[src/rtl/glycemic_sample_controller.sv]
// Sequencer for the glycemic index calculator: request, latch sensor, settle, capture, report.
// Optional GLY_AVERAGE_EN: report the truncated average of the last four raw captures.
module glycemic_sample_controller #(
  parameter int unsigned SAMPLE_PERIOD  = 1000,
  parameter int unsigned SETTLE_CYCLES  = 2,
  parameter int unsigned HIGH_THRESHOLD = 10,
  parameter int unsigned ALARM_COUNT    = 3
) (
  input  logic       clk,
  input  logic       rst_n,
  input  logic       enable,
  input  logic       start_req,
  input  logic [7:0] sensor_in,
  output logic [7:0] calc_sensor,
  input  logic [3:0] calc_index,
  output logic [3:0] index_out,
  output logic       index_valid,
  input  logic       index_ready,
  output logic       alarm,
  output logic       busy,
  output logic       overrun,
  output logic [7:0] sample_count
);

  localparam int unsigned CNT_W = $clog2(SAMPLE_PERIOD);
  localparam int unsigned SET_W = (SETTLE_CYCLES > 1) ? $clog2(SETTLE_CYCLES) : 1;

  typedef enum logic [2:0] {
    S_IDLE    = 3'd0,
    S_LATCH   = 3'd1,
    S_SETTLE  = 3'd2,
    S_CAPTURE = 3'd3,
    S_REPORT  = 3'd4
  } state_e;

  state_e            state_q, state_d;
  logic [CNT_W-1:0]  period_cnt_q, period_cnt_d;
  logic [SET_W-1:0]  settle_cnt_q, settle_cnt_d;
  logic              pending_q, pending_d;
  logic              overrun_q, overrun_d;
  logic              busy_q, busy_d;
  logic              index_valid_q, index_valid_d;
  logic              alarm_q, alarm_d;
  logic [7:0]        calc_sensor_q, calc_sensor_d;
  logic [3:0]        index_out_q, index_out_d;
  logic [3:0]        streak_q, streak_d;
  logic [7:0]        sample_count_q, sample_count_d;
  logic              tick_c, req_c, leave_idle_c, accept_c;

`ifdef GLY_AVERAGE_EN
  logic [3:0][3:0]   hist_q, hist_d;
  logic [5:0]        avg_sum_c;

  // Sum of the incoming capture and the three newest history entries.
  assign avg_sum_c = 6'(calc_index) + 6'(hist_q[0]) + 6'(hist_q[1]) + 6'(hist_q[2]);
`endif

  assign tick_c       = enable && (period_cnt_q == CNT_W'(SAMPLE_PERIOD - 1));
  assign req_c        = enable && (tick_c || start_req);
  assign leave_idle_c = (state_q == S_IDLE) && pending_q;
  assign accept_c     = (state_q == S_REPORT) && index_valid_q && index_ready;

  // Free-running sample period counter, parked at 0 while disabled.
  always_comb begin
    period_cnt_d = '0;
    if (enable) begin
      period_cnt_d = tick_c ? '0 : period_cnt_q + CNT_W'(1);
    end
  end

  // State register.
  always_ff @(posedge clk or negedge rst_n) begin
    if (!rst_n) begin
      state_q      <= S_IDLE;
      settle_cnt_q <= '0;
    end else begin
      state_q      <= state_d;
      settle_cnt_q <= settle_cnt_d;
    end
  end

  // Next-state logic, including the settle window timer.
  always_comb begin
    state_d      = state_q;
    settle_cnt_d = settle_cnt_q;
    unique case (state_q)
      S_IDLE:    if (pending_q) state_d = S_LATCH;
      S_LATCH: begin
        state_d      = S_SETTLE;
        settle_cnt_d = '0;
      end
      S_SETTLE: begin
        if (settle_cnt_q == SET_W'(SETTLE_CYCLES - 1)) state_d = S_CAPTURE;
        else                                          settle_cnt_d = settle_cnt_q + SET_W'(1);
      end
      S_CAPTURE: state_d = S_REPORT;
      S_REPORT:  if (accept_c) state_d = S_IDLE;
      default:   state_d = S_IDLE;
    endcase
  end

  // Datapath and output next values.
  always_comb begin
    pending_d      = pending_q;
    overrun_d      = 1'b0;
    busy_d         = (state_d != S_IDLE);
    index_valid_d  = index_valid_q;
    alarm_d        = alarm_q;
    calc_sensor_d  = calc_sensor_q;
    index_out_d    = index_out_q;
    streak_d       = streak_q;
    sample_count_d = sample_count_q;
`ifdef GLY_AVERAGE_EN
    hist_d         = hist_q;
`endif

    // Leaving IDLE consumes the request; anything arriving now is merged into it.
    if (leave_idle_c)  pending_d = 1'b0;
    else if (req_c)    pending_d = 1'b1;
    overrun_d = req_c && pending_q && !leave_idle_c;

    unique case (state_q)
      S_LATCH: calc_sensor_d = sensor_in;
      S_CAPTURE: begin
        if (calc_index >= 4'(HIGH_THRESHOLD)) streak_d = (streak_q == 4'd15) ? 4'd15 : streak_q + 4'd1;
        else                                   streak_d = 4'd0;
        alarm_d       = (streak_d >= 4'(ALARM_COUNT));
        index_valid_d = 1'b1;
`ifdef GLY_AVERAGE_EN
        hist_d        = {hist_q[2:0], calc_index};
        index_out_d   = 4'(avg_sum_c >> 2);
`else
        index_out_d   = calc_index;
`endif
      end
      S_REPORT: begin
        if (accept_c) begin
          index_valid_d  = 1'b0;
          sample_count_d = sample_count_q + 8'd1;
        end
      end
      default: ;
    endcase
  end

  always_ff @(posedge clk or negedge rst_n) begin
    if (!rst_n) begin
      period_cnt_q   <= '0;
      pending_q      <= 1'b0;
      overrun_q      <= 1'b0;
      busy_q         <= 1'b0;
      index_valid_q  <= 1'b0;
      alarm_q        <= 1'b0;
      calc_sensor_q  <= '0;
      index_out_q    <= '0;
      streak_q       <= '0;
      sample_count_q <= '0;
    end else begin
      period_cnt_q   <= period_cnt_d;
      pending_q      <= pending_d;
      overrun_q      <= overrun_d;
      busy_q         <= busy_d;
      index_valid_q  <= index_valid_d;
      alarm_q        <= alarm_d;
      calc_sensor_q  <= calc_sensor_d;
      index_out_q    <= index_out_d;
      streak_q       <= streak_d;
      sample_count_q <= sample_count_d;
    end
  end

`ifdef GLY_AVERAGE_EN
  always_ff @(posedge clk or negedge rst_n) begin
    if (!rst_n) hist_q <= '0;
    else        hist_q <= hist_d;
  end
`endif

  assign calc_sensor  = calc_sensor_q;
  assign index_out    = index_out_q;
  assign index_valid  = index_valid_q;
  assign alarm        = alarm_q;
  assign busy         = busy_q;
  assign overrun      = overrun_q;
  assign sample_count = sample_count_q;

endmodule

[config.mk]
export PLATFORM = asap7
export DESIGN_NAME = glycemic_sample_controller
export DESIGN_NICKNAME = d
export VERILOG_FILES = /design/src/rtl/glycemic_sample_controller.sv
export SDC_FILE = /design/constraint.sdc
export NUM_CORES = 1
export LEC_CHECK = 0
export BUFFER_PORTS_ARGS = -buffer_cell BUFx2_ASAP7_75t_R
export CAP_MARGIN = 20
export CELL_PAD_IN_SITES_DETAIL_PLACEMENT = 1
export CELL_PAD_IN_SITES_GLOBAL_PLACEMENT = 2
export CORE_MARGIN = 2.5
export CORE_UTILIZATION = 34
export CORNER = WC
export DETAILED_ROUTE_END_ITERATION = 8
export PLACE_DENSITY_LB_ADDON = 0.25
export SLEW_MARGIN = 0
export SYNTH_ARGS = -nofsm -noshare
export SYNTH_HDL_FRONTEND = slang
export SYNTH_SLANG_ARGS = --single-unit
[constraint.sdc]
# times in ps, capacitances in fF
create_clock -name clk -period 380 [get_ports clk]
set_input_delay 0 -clock clk [delete_from_list [all_inputs] [get_ports clk]]
set_output_delay 0 -clock clk [all_outputs]
set_load 2 [all_outputs]
**Yosys cells after proc, flatten, opt, wreduce, memory -nomap -nowiden**

Index checks and enable logic that the tools add are counted.

- Add/sub/neg operators: 4
- Magnitude comparators: 2
- Equal/unequal tests: 7
- Muxes and demuxes: 15
- Reduce and logical (&&, ||, !) cells: 16

Operators by type and width:

| operator | count |
|---|---|
| two-way mux 10 bit | 2 |
| one-hot mux 3 bit (5 select lines) | 1 |
| two-way mux 4 bit | 3 |
| adder 10 x 1 -> 10 bit, second input constant | 1 |
| == test 10 bit, second input constant | 1 |
| two-way mux 3 bit | 3 |
| adder 8 x 1 -> 8 bit, second input constant | 1 |
| logical AND 1 bit | 7 |
| == test 3 x 2 -> 1 bit, second input constant | 2 |
| nonzero test 2 bit | 3 |
| adder 4 x 1 -> 4 bit, second input constant | 1 |
| == test 4 bit, second input constant | 1 |
| >= comparator 4 x 2 -> 1 bit, second input constant | 1 |
| >= comparator 4 bit, second input constant | 1 |
| two-way mux 1 bit | 4 |
| one-hot mux 1 bit (2 select lines) | 2 |
| AND reduction 2 bit | 2 |
| == test 3 x 1 -> 1 bit, second input constant | 1 |
| == test 3 bit, second input constant | 1 |
| logical NOT 3 bit | 1 |
| nonzero test 3 bit | 1 |
| != test 2 bit, second input constant | 1 |
| adder 1 bit, second input constant | 1 |
| logical NOT 1 bit | 1 |
| logical OR 1 bit | 1 |

- Register bits: 43
- Bits of input ports: 17
- Output and inout bits: 24
- Word-level logic and storage cells: 56

**Depth between registers and ports, before layout**

Gate-level depths: netlist of run 1.

- Depth after elaboration: 6
- Depth in mapped cells: 7
- Gate-level depth less buffers: 4

**Least setup slack after synthesis of run 1**

Ideal clock, no wire load.

- Path type: register to register
- From: register period_cnt_q[0]
- To: register period_cnt_q[9]
- Setup time: 10.9 ps
- Arrival: 375.7 ps
- Required time: 369.1 ps
- Setup slack: -6.6 ps
- Cell stages (with the launch flop): 6
- Period minus slack after synthesis: 386.6 ps
- Path through: DFFASRHQNx1 -> OR5x1 -> OR4x1 -> AND2x2 -> OA211x2 -> BUFx3

- Word-level cells in the longest chain between the ends: 4

Ends and longest elaborated chain:

| what | RTL line | source |
|---|---|---|
| start: declaration | 37 | `logic [CNT_W-1:0] period_cnt_q, period_cnt_d;` |
| start signal: assignment | 159 | `period_cnt_q <= period_cnt_d;` |
| branches (longest 2 deep; another with adder 10 x 1 -> 10 bit) | - |  |
| two-way mux 10 bit (*) | 67 | `period_cnt_d = tick_c ? '0 : period_cnt_q + CNT_W'(1);` |
| two-way mux 10 bit (*) | 66 | `if (enable) begin` |
| named net period_cnt_d[9] | 37 |  |

Mark *: on every way through the listed nets, which the timed path passes.
A chain may end at the register's enable or synchronous reset.

**Final worst setup path of run 1**

- From: register period_cnt_q[2]
- To: register period_cnt_q[8]

The elaborated chain is that of the path after synthesis.

==> metrics, run 1 <==
Die ar. approximately 210 sq um; crit path DAT 432 ps; WP data required about 440 ps; Post-DRT Antenna Nets 0; Initial Utilization between 30% and 40%; vias in the first global route roughly 2200; all-layer global routing usage 3.78%; clk sinks 43; CP Capture Type flip-flop; Core Rows 34; top post-synthesis cells by area DFFASRHQNx1 (54%), INVx1 (4.8%), AO21x1 (4.7%); Synth-to-Final Area Change 38.5%; die width approximately 14 um; die span in y ~14 um; clk root buf BUFx2; clock latency on the worst-skew pair 83 ps; drt drc 0; nets approximately 360; VDD IR-drop max approximately 0.0029 V; max-slew violations 0; fin util between 40% and 50%; Fmax approximately 2.7 GHz; Vias 2153; TritonCTS clock tree done; diodes inserted 0; pwr dens between 10000 and 15000 nW/um^2; CP startpoint kind flip-flop; crit path max fanout 3; maximum clock path buffer count 2; vias per std cell 5.25; fin area approximately 41 sq um; area of the multi-input gates ~11 sq um; core area ~86 sq um; H-tree levels 2; FILL cells approximately 620; Reg clk slew, reported paths between 60 and 70 ps; Final Hold Viols 0; DR top layer M5; Leakage approximately 380 nW; Ports between 40 and 50; # Max-Cap Violations 0; Port Buffers 40; Slew headroom about 44%; largest net degree at the start of global routing 27; post-CTS setup buffers 0; Yosys cell types 24; crit path kind flip-flop to flip-flop; Mapped Cells approximately 200; Layout Cells excl Fill 410; placed cell area 37.3 sq um; Setup TNS Final 0 ps; number of synthesized register bits 43; DRT iter0 DRCs between 50 and 60; post-synth top area cell DFFASRHQNx1; post-synth top area share between 50% and 60%; Congestion Overflow GR 0; first-pass GRT wire length a little over 1000 um; gpl congestion roughly 0.5; post-route clock period utilization 98.1%; Post-Place Cells 356; DR WL/cell between 1.5 and 2 um; FF+latch area around 16 sq um; routed wl M3 317 um; worst-margin pin slew ~180 ps; routed length on M2 245 um; Netlist Area Pre-Place ~30 sq um; min Tclk post-route around 370 ps; CTS buffer count 5; HPWL after detailed placement between 400 and 500 um; Synthesis Warnings 1; Avg Cell Area, Syn between 0.15 and 0.2 sq um; RSZ-0062 raised after global routing no; final wirelength approximately 630 um; Routed M4 length roughly 30 um; Hold WC Path Type input pin to flip-flop; Setup Viol. Count Final 0; clock skew about 9.7 ps; outcome finished, final reports clean; sequential area share after synthesis a little over half; Initial DRT Pass Iterations 3; layout cell share with drive strength beyond 1 about two fifths
## final cells by class
class / count / area share (%)
Sequential cell: 43 / 39.4
Tie cell: 43 / 4.54
Inverter: 33 / 3.48
Clock inverter: 1 / 0.211
Multi-Input combinational cell: 112 / 27.6
Clock buffer: 7 / 1.55
Tap cell: 68 / 4.79
Timing Repair Buffer: 103 / 18.4
## sequential cells by signal (all words and copies together) (netlist names)
register / flops
period_cnt_q: 10
sample_count: 8
alarm: 1
index_out: 4
busy: 1
state_q: 3
settle_cnt_q: 1
calc_sensor: 8
index_valid: 1
streak_q: 4
pending_q: 1
overrun: 1
## where the power goes
part	switching, mW	internal [mW]
sequential	0.0279	0.147
clock	0.0345	0.0223
combinational	0.102	0.110
## metal layers
metal | GRT usage [%] | vias up
M6 | 0 | 0
M1 | - | 874
M4 | 1.37 | 35
M2 | 7.28 | 1174
M7 | 0 | -
M3 | 7.94 | 70
M5 | 1.80 | 0
## Yosys cell counts
| library cell | count |
|---|---|
| NAND2x1 | 9 |
| OR3x1 | 10 |
| BUFx6f | 1 |
| INVx1 | 33 |
| OR4x1 | 6 |
| XNOR2x1 | 3 |
| AOI21x1 | 4 |
| DFFASRHQNx1 | 43 |
| AND2x2 | 10 |
| OA21x2 | 6 |
| XOR2x2 | 3 |
| XNOR2x2 | 4 |
| OR5x1 | 4 |
| AO21x1 | 16 |
| NOR2x1 | 11 |
| BUFx3 | 2 |
| AOI22x1 | 2 |
| OR2x2 | 3 |
| NOR3x1 | 1 |
| OAI21x1 | 6 |
| TIEHIx1 | 1 |
| OA211x2 | 1 |
| AND3x1 | 13 |
| BUFx2 | 6 |
## worst max-delay path, cell delays in order (launching register included)
cell and delay, ps:
DFFASRHQNx1 109, OR5x1 84, OR4x1 74, XOR2x2 57, AND2x2 28
## repair_timing
| item | in CTS | in global routing |
|---|---|---|
| endpoints found under the hold margin | 58 | 0 |
| endpoints found under the setup margin | 0 | 2 |
| gates resized for setup | 0 | 1 |
| hold buffers | 46 | 0 |
## cells by family (layout without fill, tap and decap cells)
kind of cell           Yosys count  count (layout)  synth area share (%)
other                            1              43                 0.146
AO/OA/AOI/OAI                   35              35                  12.0
XOR/XNOR                        10              10                  5.51
buffers and inverters           42             144                  7.36
flip-flops                      43              43                  54.5
AND/OR/NAND/NOR                 67              67                  20.5
## through the flow
stage | setup slack, ps | hold WS, ps | total power [mW]
2_1_floorplan | 2.48 | -28.2 | 0.320
6_report | 7.32 | 12.1 | 0.444
3_5_place_dp | 11.7 | 36.7 | 0.376
4_1_cts | 5.51 | 7.92 | 0.450
3_3_place_gp | 15.7 | 36.4 | 0.373
5_1_grt | 2.38 | 3.11 | 0.466
## path summary, 6_finish.rpt
kind | startpoint | end | slack (ps) | depth (start not counted)
max | period_cnt_q[2] | period_cnt_q[8] | 7 | 4
min | sensor_in[2] | calc_sensor[2] | 12 | 5
min reg2reg | alarm | alarm | 81 | 1
max in group asynchronous | rst_n | index_out[3] | 298 | 5
max reg2reg | period_cnt_q[2] | period_cnt_q[8] | 7 | 4
min in group asynchronous | rst_n | overrun | 22 | 6
## placed cells by master (no fill, tap or decap), drive strengths merged
cell	instances
OR3	10
AO21	16
BUF	110
AOI22	2
DFFASRHQN	43
OAI21	6
XNOR2	7
XOR2	3
TIEHI	43
AOI21	4
NOR3	1
NOR2	11
OR4	6
INV	34
OA211	1
OA21	6
AND2	10
AND3	13
NAND2	9
OR5	4
OR2	3
No activity file was read; power rests on OpenSTA's default activity.
==> run 2, diff against run 1 <==
==> constraint.sdc (replaced) <==
# times in ps, capacitances in fF
create_clock -name clk -period 380 [get_ports clk]
set_input_delay 19 -clock clk [delete_from_list [all_inputs] [get_ports clk]]
set_output_delay 19 -clock clk [all_outputs]
set_load 2 [all_outputs]
==> metrics, run 2 (synthesis results as in run 1) <==
max-slew violations 0 (unchanged); Final Hold Viols 0 (unchanged); Layout Cells excl Fill 396 (was 410); H-tree levels 2 (unchanged); WP data required 437 ps (was 439 ps); Die ar. 207 sq um (unchanged); Largest register FFs 10 (unchanged); post-route clock period utilization 97.8% (was 98.1%); Hold Slack 7.05 ps (was 12.1 ps); slowest library cell on the worst path DFFASRHQNx1 (unchanged); fin util 46.9% (was 48.3%); Congestion Overflow GR 0 (unchanged); final wirelength 610 um (was 634 um); HPWL after detailed placement 452 um (was 461 um); die width 14.4 um (unchanged); CP max stage delay 109 ps (about the same); gpl congestion 0.500 (was 0.505); Post-DRT Antenna Nets 0 (unchanged); Core Rows 34 (unchanged); largest net degree at the start of global routing 29 (was 27); maximum clock path buffer count 2 (unchanged); layout cell share with drive strength beyond 1 38.1% (was 40.6%); crit path kind flip-flop to flip-flop (unchanged); fin area 40.2 sq um (was 41.4 sq um); core area 85.8 sq um (unchanged); Fmax 2.69 GHz (was 2.68 GHz); routed length on M2 241 um (was 245 um); worst-margin pin slew 135 ps (was 178 ps); nets 344 (was 358); FILL cells 606 (was 619); post-place setup slack 10.7 ps (was 11.7 ps); outcome finished, final reports clean (unchanged); Port Buffers 40 (unchanged); CP bufs+invs 0 (unchanged); area of the multi-input gates 11.4 sq um (unchanged); Leakage 364 nW (was 384 nW); CP Capture Type flip-flop (unchanged); Reg clk slew, reported paths 63 ps (was 64 ps); Hold WC Path Type input pin to async pin (was input pin to flip-flop); die span in y 14.4 um (unchanged); Slew headroom 57.8% (was 44.2%); TritonCTS clock tree done (unchanged); most common cell after layout, fill and taps aside BUFx2 (unchanged); post-route setup slack 8.52 ps (was 7.32 ps); Vias 2124 (was 2153); RSZ-0062 raised after global routing no (unchanged); Synth-to-Final Area Change 34.5% (was 38.5%); post-CTS setup buffers 0 (unchanged); clk sinks 43 (unchanged); Top delay family on crit path simple AND/OR/NAND/NOR gates (unchanged); Initial Utilization 34.9% (unchanged); Setup Viol. Count Final 0 (unchanged); routed wl M3 294 um (was 317 um); vias per std cell 5.36 (was 5.25); clock skew 9.43 ps (was 9.71 ps); clock latency on the worst-skew pair 82 ps (was 83 ps); most frequent cells in the layout BUFx2 (92), DFFASRHQNx1 (43), TIEHIx1 (43), INVx1 (33), AO21x1 (16) (was BUFx2 (106), DFFASRHQNx1 (43), TIEHIx1 (43), INVx1 (33), AO21x1 (16)); CP startpoint kind flip-flop (unchanged); Power Total 0.422 mW (was 0.444 mW); Initial DRT Pass Iterations 2 (was 3); DR WL/cell 1.54 um (was 1.55 um); CP cell instances OR5x1 > OR4x1 > XOR2x2 > AND2x2 (unchanged); Setup TNS Final 0 ps (unchanged); crit path DAT 429 ps (was 432 ps); Biggest register period_cnt_q (unchanged); all-layer global routing usage 3.67% (was 3.78%); DRT iter0 DRCs 40 (was 56); FF+latch area 16.3 sq um (unchanged); # Max-Cap Violations 0 (unchanged); crit path max fanout 3 (unchanged); first-pass GRT wire length 1000 um (was 1040 um); CTS buffer count 5 (unchanged); pwr dens 10500 nW/um^2 (was 10700 nW/um^2); vias in the first global route 2100 (was 2185); Routed M4 length 29 um (was 30 um); placed cell area 37.3 sq um (about the same); Post-Place Cells 356 (unchanged); VDD IR-drop max 0.00307 V (was 0.00294 V); min Tclk post-route 371 ps (was 373 ps); diodes inserted 0 (unchanged); clk root buf BUFx2 (unchanged); drt drc 0 (unchanged); Ports 41 (unchanged)
==> run 2: cell types whose count changed in the layout (fill, tap and decap cells not counted), sizes merged <==
cell  before  now
BUF      110   95
INV       34   35
==> run 2: worst paths after layout <==
| kind | endpoint | startpoint | slack (ps) | cells past startpoint |
|---|---|---|---|---|
| max in group asynchronous | streak_q[2] | rst_n | 320 | 4 |
| max reg2reg | period_cnt_q[8] | period_cnt_q[2] | 9 | 4 |
| min reg2reg | alarm | alarm | 81 | 1 |
| min | calc_sensor[3] | rst_n | 7 | 4 |
| min in group clk | index_out[0] | calc_index[0] | 7 | 4 |
| max | period_cnt_q[8] | period_cnt_q[2] | 9 | 4 |
==> run 2: metal layers <==
layer	track usage (%)	share of wire (%)	vias to the layer above
M1	-	-	848
M6	0	0	0
M3	7.34	48	69
M4	1.37	4.8	39
M7	0	0	-
M5	1.76	7.2	0
M2	7.44	40	1168
==> run 2: what timing repair did <==
item | in CTS | in global routing
hold endpoints to repair | 45 | 3
endpoints found under the setup margin | 0 | 2
hold buffers | 29 | 3
resized for setup | 0 | 1
==> run 2: cell type report <==
cell class	count	area share, %
Sequential cell	43	40.5
Multi-Input combinational cell	112	28.5
Timing Repair Buffer	89	16.4
Tap cell	68	4.93
Tie cell	43	4.68
Inverter	33	3.59
Clock buffer	6	1.09
Clock inverter	2	0.362
==> run 2: worst register-to-register path, stage delays in order (launching register included) <==
cell and delay [ps]:
DFFASRHQNx1 109, OR5x1 84, OR4x1 73, XOR2x2 57, AND2x2 28
==> run 2: power breakdown <==
part / internal, mW / switching, mW / total, mW
Combinational: 0.100 / 0.0976 / 0.198
Sequential: 0.147 / 0.0279 / 0.175
Clock: 0.0144 / 0.0343 / 0.0487
Total: 0.262 / 0.160 / 0.422
==> run 3, diff against run 2 <==
Settings changed: CELL_PAD_IN_SITES_DETAIL_PLACEMENT 1 to not set, CELL_PAD_IN_SITES_GLOBAL_PLACEMENT 2 to not set, CORE_UTILIZATION 34 to 51, HOLD_SLACK_MARGIN set to 5.0.
==> metrics, run 3 (synthesis results as in run 1) <==
core area 55.5 sq um (was 85.8 sq um); Setup Viol. Count Final 0 (unchanged); slowest library cell on the worst path DFFASRHQNx1 (unchanged); crit path kind flip-flop to flip-flop (unchanged); crit path DAT 431 ps (was 429 ps); post-CTS setup buffers 0 (unchanged); Die ar. 160 sq um (was 207 sq um); fin area 40.2 sq um (about the same); Ports 41 (unchanged); first-pass GRT wire length 959 um (was 1000 um); Initial DRT Pass Iterations 4 (was 2); DR WL/cell 1.52 um (was 1.54 um); Vias 2143 (was 2124); DRT iter0 DRCs 111 (was 40); Initial Utilization 53.9% (was 34.9%); Reg clk slew, reported paths 60 ps (was 63 ps); all-layer global routing usage 4.49% (was 3.67%); RR Startpoint period_cnt_q[1] (was period_cnt_q[2]); CTS buffer count 5 (unchanged); # Max-Cap Violations 0 (unchanged); WHS Path Cells 3; Core Rows 27 (was 34); placed cell area 36.8 sq um (was 37.3 sq um); die width 12.7 um (was 14.4 um); die span in y 12.7 um (was 14.4 um); Congestion Overflow GR 0 (unchanged); Hold WC Path Type input pin to flip-flop (was input pin to async pin); CP startpoint kind flip-flop (unchanged); max-slew violations 0 (unchanged); WP data required 437 ps (about the same); Biggest register period_cnt_q (unchanged); CP max stage delay 111 ps (was 109 ps); clock latency on the worst-skew pair 82 ps (about the same); final wirelength 586 um (was 610 um); outcome finished, final reports clean (unchanged); HPWL after detailed placement 430 um (was 452 um); CP Capture Type flip-flop (unchanged); Setup TNS Final 0 ps (unchanged); maximum clock path buffer count 2 (unchanged); Post-DRT Antenna Nets 0 (unchanged); most common cell after layout, fill and taps aside BUFx2 (unchanged); clk sinks 43 (unchanged); Final Hold Viols 0 (unchanged); CP cell instances OR5x1 > OR4x1 > XOR2x2 > AND2x2 (unchanged); vias per std cell 5.57 (was 5.36); most frequent cells in the layout BUFx2 (95), DFFASRHQNx1 (43), TIEHIx1 (43), INVx1 (33), AO21x1 (16) (was BUFx2 (92), DFFASRHQNx1 (43), TIEHIx1 (43), INVx1 (33), AO21x1 (16)); FILL cells 290 (was 606); hold endpoint calc_sensor[6]; worst-margin pin slew 163 ps (was 135 ps); largest net degree at the start of global routing 26 (was 29); CP bufs+invs 0 (unchanged); Leakage 368 nW (was 364 nW); Slew headroom 49.2% (was 57.8%); diodes inserted 0 (unchanged); R2R cell count 4 (unchanged); Post-CTS Resized 0 (unchanged); H-tree levels 2 (unchanged); Top delay family on crit path simple AND/OR/NAND/NOR gates (unchanged); crit path max fanout 3 (unchanged); clock skew 9.58 ps (was 9.43 ps); layout cell share with drive strength beyond 1 38.4% (was 38.1%); VDD IR-drop max 0.00310 V (was 0.00307 V); Fmax 2.68 GHz (was 2.69 GHz); Port Buffers 40 (unchanged); gpl congestion 0.539 (was 0.500); FF+latch area 16.3 sq um (unchanged); Hold Slack 9.16 ps (was 7.05 ps); Synth-to-Final Area Change 34.3% (was 34.5%); vias in the first global route 2018 (was 2100); area of the multi-input gates 11.4 sq um (about the same); TritonCTS clock tree done (unchanged); drt drc 0 (unchanged); hold wc startpoint sensor_in[6]; nets 347 (was 344); clk root buf BUFx2 (unchanged); RSZ-0062 raised after global routing yes (was no); post-route clock period utilization 98.3% (was 97.8%); pwr dens 10900 nW/um^2 (was 10500 nW/um^2); r2r setup slk 6 ps (was 9 ps); Largest register FFs 10 (unchanged); min Tclk post-route 374 ps (was 371 ps); reg2reg end period_cnt_q[8] (unchanged)
run 3: changes by cell type in the layout (fill, tap and decap cells not counted), sizes merged:
| cell | before | now |
|---|---|---|
| BUF | 95 | 99 |
| INV | 35 | 34 |
run 3: cell type report:
| class | count | share of cell area [%] |
|---|---|---|
| Clock inverter | 1 | 0.181 |
| Inverter | 33 | 3.59 |
| Timing Repair Buffer | 92 | 16.8 |
| Sequential cell | 43 | 40.6 |
| Multi-Input combinational cell | 112 | 28.4 |
| Clock buffer | 7 | 1.85 |
| Tap cell | 54 | 3.92 |
| Tie cell | 43 | 4.68 |
run 3: report_power, final:
group | total [mW] | leakage (nW) | internal [mW] | switching (mW)
combinational | 0.203 | 258 | 0.103 | 0.0996
sequential | 0.176 | 97.1 | 0.147 | 0.0287
clock | 0.0606 | 13.3 | 0.0271 | 0.0335
run 3: metal layers:
layer  routed length [um]  part of all wire [%]  track usage (%)
M2                    215                    37             9.31
M3                    283                    48             8.67
M4                     73                    12             2.81
M5                     15                   2.6             1.17
M6                      0                     0                0
M7                      0                     0                0
run 3: how the worst max path moves through the flow:
stage                               start         endpoint  slack, ps  cells past startpoint
final                     period_cnt_q[1]  period_cnt_q[8]          6                      4
after global routing      period_cnt_q[1]  period_cnt_q[8]       -0.9                      4
after CTS                 period_cnt_q[2]  period_cnt_q[8]          3                      4
after detailed placement  period_cnt_q[2]  period_cnt_q[8]         11                      4
after global placement    period_cnt_q[2]  period_cnt_q[8]         16                      4
after floorplan           period_cnt_q[0]  period_cnt_q[9]          2                      5
run 3: worst register-to-register path: cells and delay by family (launching register included):
family / cells / stage delay [ps]
xor+xnor: 1 / 56
simple gates: 3 / 184
flops: 1 / 111
run 3: per-stage QoR:
stage	setup slack (ps)	total power [mW]	instances	util [%]
floorplan	2.48	0.320	240	-
global placement	16.4	0.369	342	66.3
detailed placement	11.3	0.373	342	66.3
CTS	3.33	0.443	383	72.1
global route	-0.889	0.460	385	72.4
finish	6.33	0.440	385	72.4
run 3: timing repair:
item                       in CTS  in global routing
setup endpoints to repair       0                  1
hold endpoints to repair       55                  2
hold buffers                   33                  2
